File: src/rtl/rv32i_if_fetch.sv
// RV32I instruction-fetch stage: fetch PC, in-order imem handshake, small {pc, word} FIFO, redirect/flush.
// Optional RV32I_IF_MISALIGN_CHK_EN: misaligned redirect target sets a sticky flag and halts fetching.
module rv32i_if_fetch #(
    parameter logic [31:0] RESET_PC   = 32'h0000_0000,
    parameter int          FIFO_DEPTH = 4
) (
    input  logic        clk,
    input  logic        reset,
    input  logic        jump_en_in,
    input  logic [31:0] jump_addr_in,
    input  logic        stall_in,
    output logic        imem_req,
    output logic [31:0] imem_addr,
    input  logic        imem_gnt,
    input  logic        imem_rvalid,
    input  logic [31:0] imem_rdata,
    output logic [31:0] iw_out,
    output logic [31:0] pc_out,
    output logic        jump_en_out,
    output logic        fetch_misalign_out
);
    localparam int            AW      = $clog2(FIFO_DEPTH);
    localparam int            CW      = AW + 1;
    localparam logic [CW-1:0] DEPTH_C = CW'(FIFO_DEPTH);
    localparam logic [31:0]   NOP     = 32'h0000_0013;

    logic [31:0]   r_fpc;
    logic [31:0]   r_rpc;
    logic [CW-1:0] r_out;
    logic [CW-1:0] r_drop;
    logic [CW-1:0] r_count;
    logic [AW-1:0] r_wptr;
    logic [AW-1:0] r_rptr;
    logic [31:0]   r_mem_pc [FIFO_DEPTH];
    logic [31:0]   r_mem_iw [FIFO_DEPTH];

    logic          w_halted;
    logic          w_req;
    logic          w_grant;
    logic          w_drop_rsp;
    logic          w_push;
    logic          w_pop;
    logic [31:0]   w_jump_tgt;
    logic [CW-1:0] w_credit;

    assign w_jump_tgt = {jump_addr_in[31:2], 2'b00};
    // Credits cover both in-flight requests and buffered words, so a push can never overflow.
    assign w_credit   = CW'(r_out + r_count);
    assign w_req      = reset && !w_halted && !jump_en_in && (w_credit < DEPTH_C);
    assign w_grant    = w_req && imem_gnt;
    assign w_drop_rsp = imem_rvalid && (r_drop != '0);
    assign w_push     = imem_rvalid && (r_drop == '0) && !jump_en_in;
    assign w_pop      = !jump_en_in && !stall_in && (r_count != '0);

    assign imem_req   = w_req;
    assign imem_addr  = r_fpc;

    always_ff @(posedge clk or negedge reset) begin
        if (!reset) begin
            r_fpc   <= RESET_PC;
            r_rpc   <= RESET_PC;
            r_out   <= '0;
            r_drop  <= '0;
            r_count <= '0;
            r_wptr  <= '0;
            r_rptr  <= '0;
        end else begin
            r_out <= r_out + CW'(w_grant) - CW'(imem_rvalid);
            if (jump_en_in) begin
                r_fpc   <= w_jump_tgt;
                r_rpc   <= w_jump_tgt;
                // Everything still in flight after this cycle belongs to the old path.
                r_drop  <= r_out - CW'(imem_rvalid);
                r_count <= '0;
                r_wptr  <= '0;
                r_rptr  <= '0;
            end else begin
                if (w_grant)    r_fpc  <= r_fpc + 32'd4;
                if (w_push)     r_rpc  <= r_rpc + 32'd4;
                if (w_drop_rsp) r_drop <= r_drop - CW'(1);
                r_count <= r_count + CW'(w_push) - CW'(w_pop);
                r_wptr  <= r_wptr + AW'(w_push);
                r_rptr  <= r_rptr + AW'(w_pop);
            end
        end
    end

    always_ff @(posedge clk) begin
        if (w_push) begin
            r_mem_pc[r_wptr] <= r_rpc;
            r_mem_iw[r_wptr] <= imem_rdata;
        end
    end

    always_ff @(posedge clk or negedge reset) begin
        if (!reset) begin
            iw_out      <= NOP;
            pc_out      <= RESET_PC;
            jump_en_out <= 1'b0;
        end else begin
            jump_en_out <= jump_en_in;
            if (jump_en_in) begin
                iw_out <= NOP;
            end else if (!stall_in) begin
                if (r_count != '0) begin
                    iw_out <= r_mem_iw[r_rptr];
                    pc_out <= r_mem_pc[r_rptr];
                end else begin
                    iw_out <= NOP;
                end
            end
        end
    end

`ifdef RV32I_IF_MISALIGN_CHK_EN
    logic r_misalign;

    always_ff @(posedge clk or negedge reset) begin
        if (!reset)
            r_misalign <= 1'b0;
        else if (jump_en_in && (jump_addr_in[1:0] != 2'b00))
            r_misalign <= 1'b1;
    end

    assign w_halted           = r_misalign;
    assign fetch_misalign_out = r_misalign;
`else
    logic w_unused_lsb;

    assign w_unused_lsb       = ^jump_addr_in[1:0];
    assign w_halted           = 1'b0;
    assign fetch_misalign_out = 1'b0;
`endif

endmodule

File: config.mk
export PLATFORM = ihp-sg13g2
export DESIGN_NAME = rv32i_if_fetch
export DESIGN_NICKNAME = d
export VERILOG_FILES = /design/src/rtl/rv32i_if_fetch.sv
export SDC_FILE = /design/constraint.sdc
export NUM_CORES = 1
export LEC_CHECK = 0
export BUFFER_PORTS_ARGS = -buffer_cell sg13g2_buf_2
export CAP_MARGIN = 20
export CORE_MARGIN = 20
export CORE_UTILIZATION = 60
export CTS_BUF_LIST = sg13g2_buf_4
export CTS_CLUSTER_SIZE = 5
export DETAILED_ROUTE_END_ITERATION = 8
export PLACE_DENSITY = 0.83
export SLEW_MARGIN = 20
export SYNTH_ARGS = -nofsm -noshare
export SYNTH_HDL_FRONTEND = slang
export SYNTH_SLANG_ARGS = --single-unit
File: constraint.sdc
create_clock -name clk -period 1.6 [get_ports clk]
set_input_delay 0.24 -clock clk [delete_from_list [all_inputs] [get_ports clk]]
set_output_delay 0.24 -clock clk [all_outputs]
set_load 0.01 [all_outputs]
# Word level (Yosys, flattened, before mapping)
# Memory sizes are Yosys's and may differ from the RTL's. A register that Yosys moved wholly into a read port is not among the register bits.
# Index checks and enable logic that the tools add are counted.
classes:
  n_eq_ne: 1
  magnitude_cmp: 1
  bitwise_logic: 2
  n_addsub: 11
  reduce_logical: 18
  mux: 14
op_table:
  columns: ["op", "count"]
  rows:
  - ["two-way mux 32 bit", 7]
  - ["adder 32 x 3 -> 32 bit, second input constant", 2]
  - ["two-way mux 3 bit", 3]
  - ["subtractor 3 x 1 -> 3 bit", 3]
  - ["logical AND 1 bit", 8]
  - ["adder 3 x 1 -> 3 bit", 2]
  - ["nonzero test 2 bit", 3]
  - ["nonzero test 3 bit", 2]
  - ["adder 2 x 1 -> 2 bit", 2]
  - ["two-way mux 2 bit", 2]
  - ["adder 3 bit", 1]
  - ["zero test 1 bit", 3]
  - ["zero test 3 bit", 1]
  - ["less-than comparator 3 bit, second input constant", 1]
  - ["AND reduction 3 bit", 1]
  - ["subtractor 3 x 1 -> 3 bit, second input constant", 1]
  - ["two-way mux 1 bit", 2]
  - ["!= test 2 bit, second input constant", 1]
  - ["NOT 1 bit", 2]
word_totals:
  out_inout_bits: 99
  input_bits: 70
  mem_bits_rw: 256
  regBits: 110
  wordCells: 58
  mem_count: 2
mem_list:
  columns: ["memory", "depth", "word_bits", "read_ports", "rd_ports_with_merged_regs", "wr", "line_no", "text"]
  rows:
  - ["r_mem_iw", 4, 32, 1, 0, 1, "35", "logic [31:0] r_mem_iw [FIFO_DEPTH];"]
  - ["r_mem_pc", 4, 32, 1, 1, 1, "34", "logic [31:0] r_mem_pc [FIFO_DEPTH];"]

# Longest topological paths before layout
# Gate-level depths: netlist of run 1.
depth:
  word_depth: 6
  ltp_mapped: 9
  mapped_depth_nobuf: 6

# Worst setup path after synthesis of run 1
# No wires, ideal clock.
synth_path:
  kind: "in2reg"
  start: "input imem_rvalid"
  end: "register r_rpc[21]"
  required_ns: 1.472
  path_buffers: 2
  setup_time_ns: 0.128
  path_stages: 8
  arrival_time_ns: 1.215
  path_slack_ns: 0.257
  cell_sequence: "buf_2 -> nand2b_2 -> or4_1 -> buf_8 -> nor3_2 -> nand4_1 -> xor2_1 -> o21ai_1"
synth_between:
  elab_chain_len: 3
synth_rtl:
  columns: ["item", "line_no", "text"]
  rows:
  - ["from (decl)", "15", "input logic imem_rvalid,"]
  - ["logical AND 1 bit (2 in a row)", "52", "assign w_push = imem_rvalid && (r_drop == '0) && !jump_en_in;"]
  - ["nonzero test 2 bit (no source line)", null, null]
  - ["to (signal assigned)", "71", "r_rpc <= w_jump_tgt;"]
  - ["to (signal assigned)", "79", "if (w_push) r_rpc <= r_rpc + 32'd4;"]
  - ["to (decl)", "28", "logic [31:0] r_rpc;"]
# Every way passes these cells.
# A chain may end at the register's enable or synchronous reset.

# Worst setup path after layout of run 1
layout_path:
  start: "register r_fpc[2], in the netlist imem_addr[2]"
  end: "register r_fpc[28], in the netlist imem_addr[28]"
layout_between:
  elab_chain_len: 3
layout_rtl:
  columns: ["item", "line_no", "text"]
  rows:
  - ["from (decl)", "27", "logic [31:0] r_fpc;"]
  - ["from (signal assigned)", "70", "r_fpc <= w_jump_tgt;"]
  - ["from (signal assigned)", "78", "if (w_grant) r_fpc <= r_fpc + 32'd4;"]
  - ["adder 32 x 3 -> 32 bit", "78", null]
  - ["two-way mux 32 bit", "78", null]
  - ["two-way mux 32 bit", "69", "if (jump_en_in) begin"]
# Every way passes these cells. The select of a mux whose other input is x is not followed.

==> flow_summary.json, run 1 <==
{
  "fp.dieW_um": 270,
  "synth_area_per_cell_um2": 25.2,
  "power_report.internal_total_w": 0.0207,
  "drv.max_cap_violation_count": 0,
  "final_max_slew_viol_count": 0,
  "placement_rows": 60,
  "netSwitchingFraction_pct": 18.4,
  "floorplan.initialDensity_pct": 60.9,
  "worst-endpoint-arrival_ps": 1810,
  "timing_hold_violations_final": 0,
  "area_delta_synth_final_pct": 19.5,
  "critical_path_peak_fanout": 6,
  "cts-root-buf": "buf_4",
  "yosysWarnings": 1,
  "drt-initial-drc-count": 419,
  "insertion_delay_ps": 430,
  "placedInstanceArea_mm2": 0.0353,
  "timing.final.setup_violations": 0,
  "worstMarginPinSlew_ps": 307,
  "power.share.clock_pct": 17.7,
  "design.die.area_mm2": 0.0728,
  "synthDominantCellAreaShare_pct": 59.3,
  "yosysUniqueCellTypes": 42,
  "clock-sinks": 384,
  "hold_class": "in2reg",
  "cp-start-kind": "register",
  "detail_route.wirelength.metal2_um": 30200,
  "synth.largest_area_cell": "dfrbpq_1",
  "cts.reportedPaths.clkPinSlew_ps": 40,
  "detail_route.wl_per_cell_um": 29.0,
  "final_design_area_no_fill_mm2": 0.0379,
  "combPwrFrac_pct": 16.2,
  "clock_buffers_created_by_tritoncts": 95,
  "floorplan.core_area_mm2": 0.0520,
  "max-vdd-ir-drop_uv": 9580,
  "pleak_nw": 1160,
  "maxSlewHeadroom_pct": 87.7,
  "drt_pre_antenna_iters": 5,
  "layout_worst_path_cycle_share_pct": 94.2,
  "violations_in_the_final_reports": "max-fanout violations",
  "synthesis.instances": 1257,
  "fin_setup_tns_ps": 0,
  "register_area_share_after_synthesis_pct": 59.3,
  "end_kind": "register",
  "switchingPower_w": 0.00465,
  "ant_nets": 0,
  "final_core_utilization_pct": 72.8,
  "outcome": "finished with violations",
  "fanout_violations": 1,
  "most_instantiated_flip_flop_cell_in_the_synthesis_netlist": "dfrbpq_1",
  "total_routing_usage_gr_pct": 9.63,
  "synth_top_cells_by_area": "dfrbpq_1 (59%), mux2_1 (17%), mux4_1 (7.5%), xor2_1 (1.3%), a22oi_1 (1.2%)",
  "vias": 11100,
  "fmax_mhz": 664,
  "io_buffer_count": 161,
  "route.detailed.drc": 0,
  "grt_pass1_wl_um": 83600,
  "criticalPathCategory": "reg2reg",
  "gp_congestion": 0.553,
  "design.final.nets": 1967,
  "wl_metal4_um": 839,
  "cts-root-to-sink-buffers": 3,
  "grt_overflow": 0,
  "nWellTaps": 0,
  "finClkSkew_ps": 23.8,
  "critical_path.cell_chain": "and4_1 > nand4_1 > buf_1 > nor4_2 > nor2b_1 > nand3b_1 > nand3_1",
  "antenna_cells_inserted": 0,
  "worst-endpoint-required_ps": 1910,
  "grt_max_degree": 17,
  "die_height_um": 270,
  "wl_metal3_um": 24100,
  "fin_hold_ws_ps": 84.0,
  "post_route_cells_drive_above_1_share_pct": 17.8,
  "timing.critical_path.slowest_stage_cell": "dfrbpq_1",
  "top_level_ports": 169,
  "vias_in_the_first_global_route": 11800,
  "antenna_found_initial": 0,
  "cts_tree": "done",
  "timing.critical_path.slowest_cell_delay_ps": 260,
  "drt-vias-per-instance": 5.83,
  "yosys_register_bits": 384,
  "h-tree-depth": 4,
  "power.share.sequential_pct": 66.1,
  "final_wl_um": 55100,
  "cellPowerDensity_mw_per_mm2": 669,
  "mapped_cell_area_mm2": 0.0317,
  "period_needed_ps": 1510,
  "hpwl_reported_at_the_end_of_detailed_placement_um": 41000
}
-- logic make-up (layout without fill, tap and decap cells) --
family	count (synthesis)	count (layout)	synth area share, %
multiplexers	361	361	24.6
buffers and inverters	159	552	4.55
AO/OA/AOI/OAI	102	102	3.29
flip-flops	384	384	59.3
other	2	253	0.0458
XOR/XNOR	55	55	2.52
AND/OR/NAND/NOR	194	194	5.69
-- placed cells by master, fill, tap and decap left out, drive strengths merged --
cell type	netlist	final
and2	10	10
dfrbpq	384	384
a22oi	35	35
nand2	42	42
mux2	299	299
and3	5	5
nand4	16	16
a21oi	24	24
nor3	14	14
or3	2	2
mux4	62	62
inv	46	50
a221oi	2	2
or2	3	3
and4	5	5
nand2b	5	5
buf	112	440
nor4	6	6
nand3	32	32
or4	2	2
tielo	1	5
nor2	35	35
o21ai	32	32
xor2	29	29
tiehi	1	248
nor2b	10	10
dlygate4sd3	0	62
nand3b	7	7
xnor2	26	26
a21o	9	9
-- registers in the layout (all words and copies together) (netlist names) --
| name | flops |
|---|---|
| r_mem_iw | 128 |
| r_mem_pc | 120 |
| iw_out | 32 |
| imem_addr | 30 |
| pc_out | 30 |
| r_rpc | 30 |
| r_count | 3 |
| r_drop | 3 |
| r_out | 3 |
| r_rptr | 2 |
| r_wptr | 2 |
| jump_en_out | 1 |
-- worst max-delay path: cells and delay by family (launching register included) --
family,cells,cell delay (ps)
buffers and inverters,1,160
DFF,1,260
and+or+nand+nor,6,950
-- layout make-up --
type	instances	area, um2
clock buffers	97	1410
clock inverters	4	27.2
multi-input cells	712	11500
inverters	46	250
tie cells	253	1840
flip-flops and latches	384	18800
fillers	2024	14200
repair buffers	405	4090
-- what timing repair did --
action / 4_1_cts / 5_1_grt
hold buffers: 33 / 29
endpoints found under the hold margin: 49 / 105
endpoints found under the setup margin: 0 / 98
setup buffers: 0 / 12
gates resized for setup: 0 / 9
-- cell usage after synthesis (all sizes together) (14+ instances only) --
master / instances
a21oi: 24
a22oi: 35
buf: 112
dfrbpq: 384
inv: 46
mux2: 299
mux4: 62
nand2: 42
nand3: 32
nand4: 16
nor2: 35
nor3: 14
o21ai: 32
xnor2: 26
xor2: 29
-- metal layers --
metal | GRT usage [%] | up-vias | part of all wire, %
Metal5 | 0 | - | 0.020
Metal4 | 0.0711 | 4 | 1.5
Metal3 | 15.1 | 160 | 44
Metal2 | 24.3 | 5026 | 55
Metal1 | - | 5895 | -
-- metrics by stage --
stage | worst slack [ps] | power [W] | cells
after floorplan | 257 | 0.0196 | 1508
final | 93.3 | 0.0253 | 1901
after CTS | 5.17 | 0.0253 | 1860
after detailed placement | 20.1 | 0.0209 | 1726
after global routing | -3.16 | 0.0263 | 1901
after global placement | 83.9 | 0.0207 | 1726
-- power groups by stage --
stage	Combinational (W)	Clock [W]	Sequential, W
global route	0.00442	0.00493	0.0169
global placement	0.00387	0	0.0168
CTS	0.00404	0.00453	0.0167
detailed placement	0.00395	0	0.0169
floorplan	0.00293	0	0.0166
finish	0.00409	0.00449	0.0167
-- worst paths after layout --
kind                                        endpoint                     start  cells after the start  slack [ps]
min                            jump_en_out$_DFF_PN0_                jump_en_in                      2          80
min in group asynchronous   imem_addr[9]$_DFFE_PN0P_                     reset                      2         280
max                        imem_addr[28]$_DFFE_PN0P_  imem_addr[2]$_DFFE_PN0P_                      7          90
min reg2reg                 r_mem_pc[3][5]$_DFFE_PP_  r_mem_pc[3][5]$_DFFE_PP_                      2         300
max in group asynchronous     pc_out[27]$_DFFE_PN0P_                     reset                      5         540
max reg2reg                imem_addr[28]$_DFFE_PN0P_  imem_addr[2]$_DFFE_PN0P_                      7          90
Note: power is estimated with default switching activity, not from simulation.
==> run 2, diff against run 1 <==
--- a/config.mk
+++ b/config.mk
@@ -8,5 +8,5 @@
 export BUFFER_PORTS_ARGS = -buffer_cell sg13g2_buf_2
 export CAP_MARGIN = 20
-export CORE_MARGIN = 20
+export CORE_MARGIN = 25
 export CORE_UTILIZATION = 60
 export CTS_BUF_LIST = sg13g2_buf_4
==> constraint.sdc (replaced) <==
create_clock -name clk -period 1.6 [get_ports clk]
set_input_delay 0.16 -clock clk [delete_from_list [all_inputs] [get_ports clk]]
set_output_delay 0.16 -clock clk [all_outputs]
set_load 0.01 [all_outputs]
==> flow_summary.json, run 2 (synthesized netlist as in run 1, its figures left out) <==
{
  "io_buffer_count": 161,
  "gp_congestion": 0.537,
  "hpwl_reported_at_the_end_of_detailed_placement_um": 41900,
  "power_report.internal_total_w": 0.0207,
  "commonest_non_fill_non_tap_cell_in_the_layout": "dfrbpq_1",
  "area_delta_synth_final_pct": 18.9,
  "period_needed_ps": 1510,
  "drt-vias-per-instance": 5.91,
  "clock_buffers_created_by_tritoncts": 94,
  "netSwitchingFraction_pct": 18.4,
  "end_kind": "register",
  "cp-start-kind": "register",
  "fin_setup_tns_ps": 0,
  "top_level_ports": 169,
  "route.detailed.drc": 0,
  "floorplan.initialDensity_pct": 60.9,
  "final_cell_mix": "dfrbpq_1 (383), mux2_1 (296), tiehi (248)",
  "setup_slack_ps": 94.9,
  "h-tree-depth": 4,
  "cts.reportedPaths.clkPinSlew_ps": 40,
  "insertion_delay_ps": 430,
  "drv.max_cap_violation_count": 0,
  "nWellTaps": 0,
  "max-vdd-ir-drop_uv": 11300,
  "final.fill_count": 2026,
  "totalPowerFinal_w": 0.0253,
  "finClkSkew_ps": 17.0,
  "layoutNonFillerInstCount": 1880,
  "drt-initial-drc-count": 541,
  "dp_worst_slack_ps": -64.1,
  "power.share.clock_pct": 17.6,
  "power.share.sequential_pct": 66.3,
  "worst-endpoint-required_ps": 1890,
  "antenna_cells_inserted": 0,
  "drt_pre_antenna_iters": 5,
  "timing.final.setup_violations": 0,
  "placedInstanceArea_mm2": 0.0352,
  "ant_nets": 0,
  "final_max_slew_viol_count": 0,
  "cts_tree": "done",
  "combPwrFrac_pct": 16.1,
  "wl_metal4_um": 1180,
  "multi_input_comb_area_mm2": 0.0115,
  "final_wl_um": 55900,
  "worst-endpoint-arrival_ps": 1790,
  "grt_max_degree": 17,
  "outcome": "finished with violations",
  "ff2ff_setup_slack_ps": 90,
  "worstMarginPinSlew_ps": 279,
  "reg.largest.list": "r_mem_iw: 128 flops, r_mem_pc: 120 flops, iw_out: 32 flops",
  "largest_register": "r_mem_iw",
  "maxSlewHeadroom_pct": 88.9,
  "vias_in_the_first_global_route": 12000,
  "die_height_um": 280,
  "timing_hold_violations_final": 0,
  "floorplan.core_area_mm2": 0.0520,
  "fanout_violations": 1,
  "detail_route.wirelength.metal2_um": 29400,
  "fmax_mhz": 664,
  "cts-root-buf": "buf_4",
  "vias": 11100,
  "total_routing_usage_gr_pct": 9.27,
  "seqCellArea_mm2": 0.0188,
  "cellPowerDensity_mw_per_mm2": 671,
  "switchingPower_w": 0.00464,
  "layout_worst_path_cycle_share_pct": 94.1,
  "violations_in_the_final_reports": "max-fanout violations",
  "critical_path_peak_fanout": 8,
  "final_design_area_no_fill_mm2": 0.0377,
  "placement_rows": 60,
  "place.detailed.instances": 1715,
  "detail_route.wl_per_cell_um": 29.7,
  "pleak_nw": 1170,
  "max_reg_flops": 128,
  "design.die.area_mm2": 0.0783,
  "fp.dieW_um": 280,
  "antenna_found_initial": 0,
  "hold_class": "in2reg",
  "clock-sinks": 384,
  "design.final.nets": 1948,
  "wl_metal3_um": 25300,
  "cts-root-to-sink-buffers": 3,
  "criticalPathCategory": "reg2reg",
  "grt_pass1_wl_um": 85400,
  "post_route_cells_drive_above_1_share_pct": 17.7,
  "grt_overflow": 0
}
## run 2: cell types whose count changed in the layout (fill, tap and decap cells not counted), sizes merged
cell	previous run	this run
dlygate4sd3	62	63
inv	50	47
buf	440	421
## run 2: layout make-up
type | count | share of cell area, %
clock inverters | 1 | 0.0144
multi-input cells | 712 | 30.4
repair buffers | 387 | 10.4
inverters | 46 | 0.664
clock buffers | 97 | 3.73
flip-flops and latches | 384 | 49.9
tie cells | 253 | 4.87
## run 2: routing by layer
metal | GRT usage [%] | up-vias | share of wire, %
Metal5 | 0 | - | 0
Metal4 | 0.0772 | 0 | 2.1
Metal3 | 15.2 | 212 | 45
Metal2 | 22.5 | 5050 | 53
Metal1 | - | 5851 | -
## run 2: per-stage QoR
step	hold slack (ps)	utilization [%]
after floorplan	192	-
after global placement	272	67.6
after detailed placement	278	67.6
after CTS	5.69	72.3
after global routing	8.97	72.5
final	35.2	72.5
## run 2: timing repair
item	in CTS	in global routing
endpoints found under the hold margin	188	1
hold buffers	62	1
pin swaps	0	2
setup buffers	0	4
setup endpoints to repair	8	23
gates resized for setup	1	5
## run 2: critical path, stage by stage (launching register included)
cell	delay [ps]
dfrbpq_1	250
a22oi_1	180
or4_1	240
o21ai_1	50
buf_2	120
buf_8	90
buf_1	120
nand2_2	100
o21ai_1	130
nand3_1	110
## run 2: path summary, 6_finish.rpt
path / endpoint / start / cells after the start
max: imem_addr[28]$_DFFE_PN0P_ / r_count[1]$_DFF_PN0_ / 9
min: r_out[0]$_DFF_PN0_ / imem_rvalid / 3
max reg2reg: imem_addr[28]$_DFFE_PN0P_ / r_count[1]$_DFF_PN0_ / 9
min reg2reg: r_mem_pc[2][25]$_DFFE_PP_ / r_mem_pc[2][25]$_DFFE_PP_ / 2
max in group asynchronous: iw_out[1]$_DFFE_PN1P_ / reset / 4
min in group asynchronous: pc_out[27]$_DFFE_PN0P_ / reset / 2
## run 2: power by group through the flow
stage	Combinational [W]	Sequential (W)	Clock, W
2_1_floorplan	0.00293	0.0166	0
3_3_place_gp	0.00386	0.0168	0
3_5_place_dp	0.00394	0.0169	0
4_1_cts	0.00407	0.0168	0.00446
5_1_grt	0.00442	0.0169	0.00487
6_report	0.00408	0.0168	0.00445
==> run 3, diff against run 2 <==
==> constraint.sdc (replaced) <==
create_clock -name clk -period 1.6 [get_ports clk]
set_input_delay 0.32 -clock clk [delete_from_list [all_inputs] [get_ports clk]]
set_output_delay 0.32 -clock clk [all_outputs]
set_load 0.01 [all_outputs]
==> flow_summary.json, run 3 (synthesized netlist as in run 1, its figures left out) <==
{
  "ant_nets": 0,
  "critical_path_peak_fanout": 4,
  "fp.dieW_um": 280,
  "design.die.area_mm2": 0.0783,
  "worst-endpoint-required_ps": 1280,
  "outcome": "finished with violations",
  "maxSlewHeadroom_pct": 84.0,
  "cts-root-to-sink-buffers": 3,
  "placement_rows": 60,
  "r2r-start": "r_count[2]$_DFF_PN0_",
  "worstRegToRegCells": 9,
  "final_wl_um": 55400,
  "period_needed_ps": 1510,
  "h-tree-depth": 4,
  "power_report.internal_total_w": 0.0206,
  "fin_setup_tns_ps": 0,
  "clock_buffers_created_by_tritoncts": 95,
  "cts-root-buf": "buf_4",
  "worst-endpoint-arrival_ps": 1190,
  "pleak_nw": 1190,
  "vias_in_the_first_global_route": 11800,
  "hold_class": "in2reg",
  "max_reg_flops": 128,
  "worstSetupStartpoint": "r_count[2]$_DFF_PN0_",
  "ff_to_ff_end": "imem_addr[21]$_DFFE_PN0P_",
  "totalPowerFinal_w": 0.0253,
  "detail_route.wl_per_cell_um": 30.2,
  "antenna_found_initial": 0,
  "design.final.nets": 1901,
  "cts.hold.buffers_added": 0,
  "power.share.clock_pct": 17.7,
  "floorplan.core_area_mm2": 0.0520,
  "placedInstanceArea_mm2": 0.0354,
  "cellPowerDensity_mw_per_mm2": 685,
  "vias": 10800,
  "final.fill_count": 2138,
  "final_design_area_no_fill_mm2": 0.0369,
  "cts_tree": "done",
  "hpwl_reported_at_the_end_of_detailed_placement_um": 42900,
  "switchingPower_w": 0.00467,
  "power.share.sequential_pct": 66.3,
  "violations_in_the_final_reports": "max-fanout violations",
  "combPwrFrac_pct": 16.0,
  "clock-sinks": 384,
  "total_routing_usage_gr_pct": 9.18,
  "drt-initial-drc-count": 433,
  "reg.largest.list": "r_mem_iw: 128 flops, r_mem_pc: 120 flops, iw_out: 32 flops",
  "drt-vias-per-instance": 5.88,
  "criticalPathCategory": "reg2out",
  "nWellTaps": 0,
  "io_buffer_count": 161,
  "fanout_violations": 1,
  "finClkSkew_ps": 20.9,
  "layoutNonFillerInstCount": 1835,
  "floorplan.initialDensity_pct": 60.9,
  "timing.critical_path.to": "imem_req",
  "drt_pre_antenna_iters": 4,
  "ff2ff_setup_slack_ps": 120,
  "top_level_ports": 169,
  "cp-start-kind": "register",
  "antenna_cells_inserted": 0,
  "final_cell_mix": "dfrbpq_1 (378), mux2_1 (296), tiehi (248)",
  "grt_pass1_wl_um": 84600,
  "die_height_um": 280,
  "timing.final.setup_violations": 0,
  "hold_path_depth": 3,
  "place.detailed.instances": 1721,
  "area_delta_synth_final_pct": 16.5,
  "fmax_mhz": 662,
  "netSwitchingFraction_pct": 18.4,
  "grt_overflow": 0,
  "commonest_non_fill_non_tap_cell_in_the_layout": "dfrbpq_1",
  "final_max_slew_viol_count": 0,
  "layout_worst_path_cycle_share_pct": 94.4,
  "gp_congestion": 0.532,
  "largest_register": "r_mem_iw",
  "insertion_delay_ps": 430,
  "post_route_cells_drive_above_1_share_pct": 18.4,
  "drv.max_cap_violation_count": 0,
  "route.detailed.drc": 0,
  "grt_max_degree": 17,
  "cts.reportedPaths.clkPinSlew_ps": 40,
  "max-vdd-ir-drop_uv": 9150,
  "end_kind": "output port",
  "timing_hold_violations_final": 0,
  "worstMarginPinSlew_ps": 402
}
[run 3: cell types whose count changed in the layout (fill, tap and decap cells not counted), sizes merged]
cell | before | now
dlygate4sd3 | 63 | 0
buf | 421 | 436
inv | 47 | 50
[run 3: layout make-up]
class | instances | area (um2) | area share, %
clock buffers | 97 | 1410 | 3.81
clock inverters | 4 | 27.2 | 0.0737
inverters | 46 | 250 | 0.678
multi-input cells | 712 | 11400 | 31.0
flip-flops and latches | 384 | 18800 | 50.9
tie cells | 253 | 1840 | 4.97
repair buffers | 339 | 3150 | 8.54
[run 3: per-stage QoR]
| stage | setup slack, ps | hold slack, ps | util, % |
|---|---|---|---|
| after floorplan | 177 | 262 | - |
| after global placement | 70.8 | 273 | 68.0 |
| after detailed placement | 21.9 | 291 | 68.0 |
| after CTS | 6.01 | 48.3 | 70.8 |
| after global routing | -4.64 | 26.8 | 71.0 |
| final | 89.1 | 75.7 | 71.0 |
[run 3: worst min path at each step]
stage	slack, ps	from	to
after floorplan	260	r_mem_pc[2][25]$_DFFE_PP_	r_mem_pc[2][25]$_DFFE_PP_
after global placement	270	r_mem_pc[3][5]$_DFFE_PP_	r_mem_pc[3][5]$_DFFE_PP_
after detailed placement	290	r_mem_pc[2][25]$_DFFE_PP_	r_mem_pc[2][25]$_DFFE_PP_
after CTS	50	jump_addr_in[22]	r_rpc[22]$_DFFE_PN0P_
after global routing	30	jump_addr_in[24]	r_rpc[24]$_DFFE_PN0P_
final	80	jump_addr_in[24]	r_rpc[24]$_DFFE_PN0P_
[run 3: repair_timing]
item | 4_1_cts | 5_1_grt
resized for setup | 1 | 7
setup buffers | 3 | 10
pin swaps | 1 | 3
endpoints found under the setup margin | 1 | 10
[run 3: power groups by stage]
stage	registers, W	logic (W)	clock network, W
2_1_floorplan	0.0166	0.00293	0
3_3_place_gp	0.0168	0.00388	0
3_5_place_dp	0.0169	0.00398	0
4_1_cts	0.0168	0.00403	0.00450
5_1_grt	0.0169	0.00439	0.00490
6_report	0.0168	0.00405	0.00448
[run 3: critical path: stages, from the launching register on]
cell and delay (ps):
dfrbpq_2 220, xor2_1 180, xnor2_1 130, and3_1 140
buf_2 100
[run 3: metal layers]
| layer | GRT usage (%) | routed length, um | vias up |
|---|---|---|---|
| Metal3 | 15.2 | 25400 | 152 |
| Metal2 | 22.1 | 29100 | 4863 |
| Metal1 | - | - | 5773 |
| Metal5 | 0 | 0 | - |
| Metal4 | 0.110 | 941 | 0 |
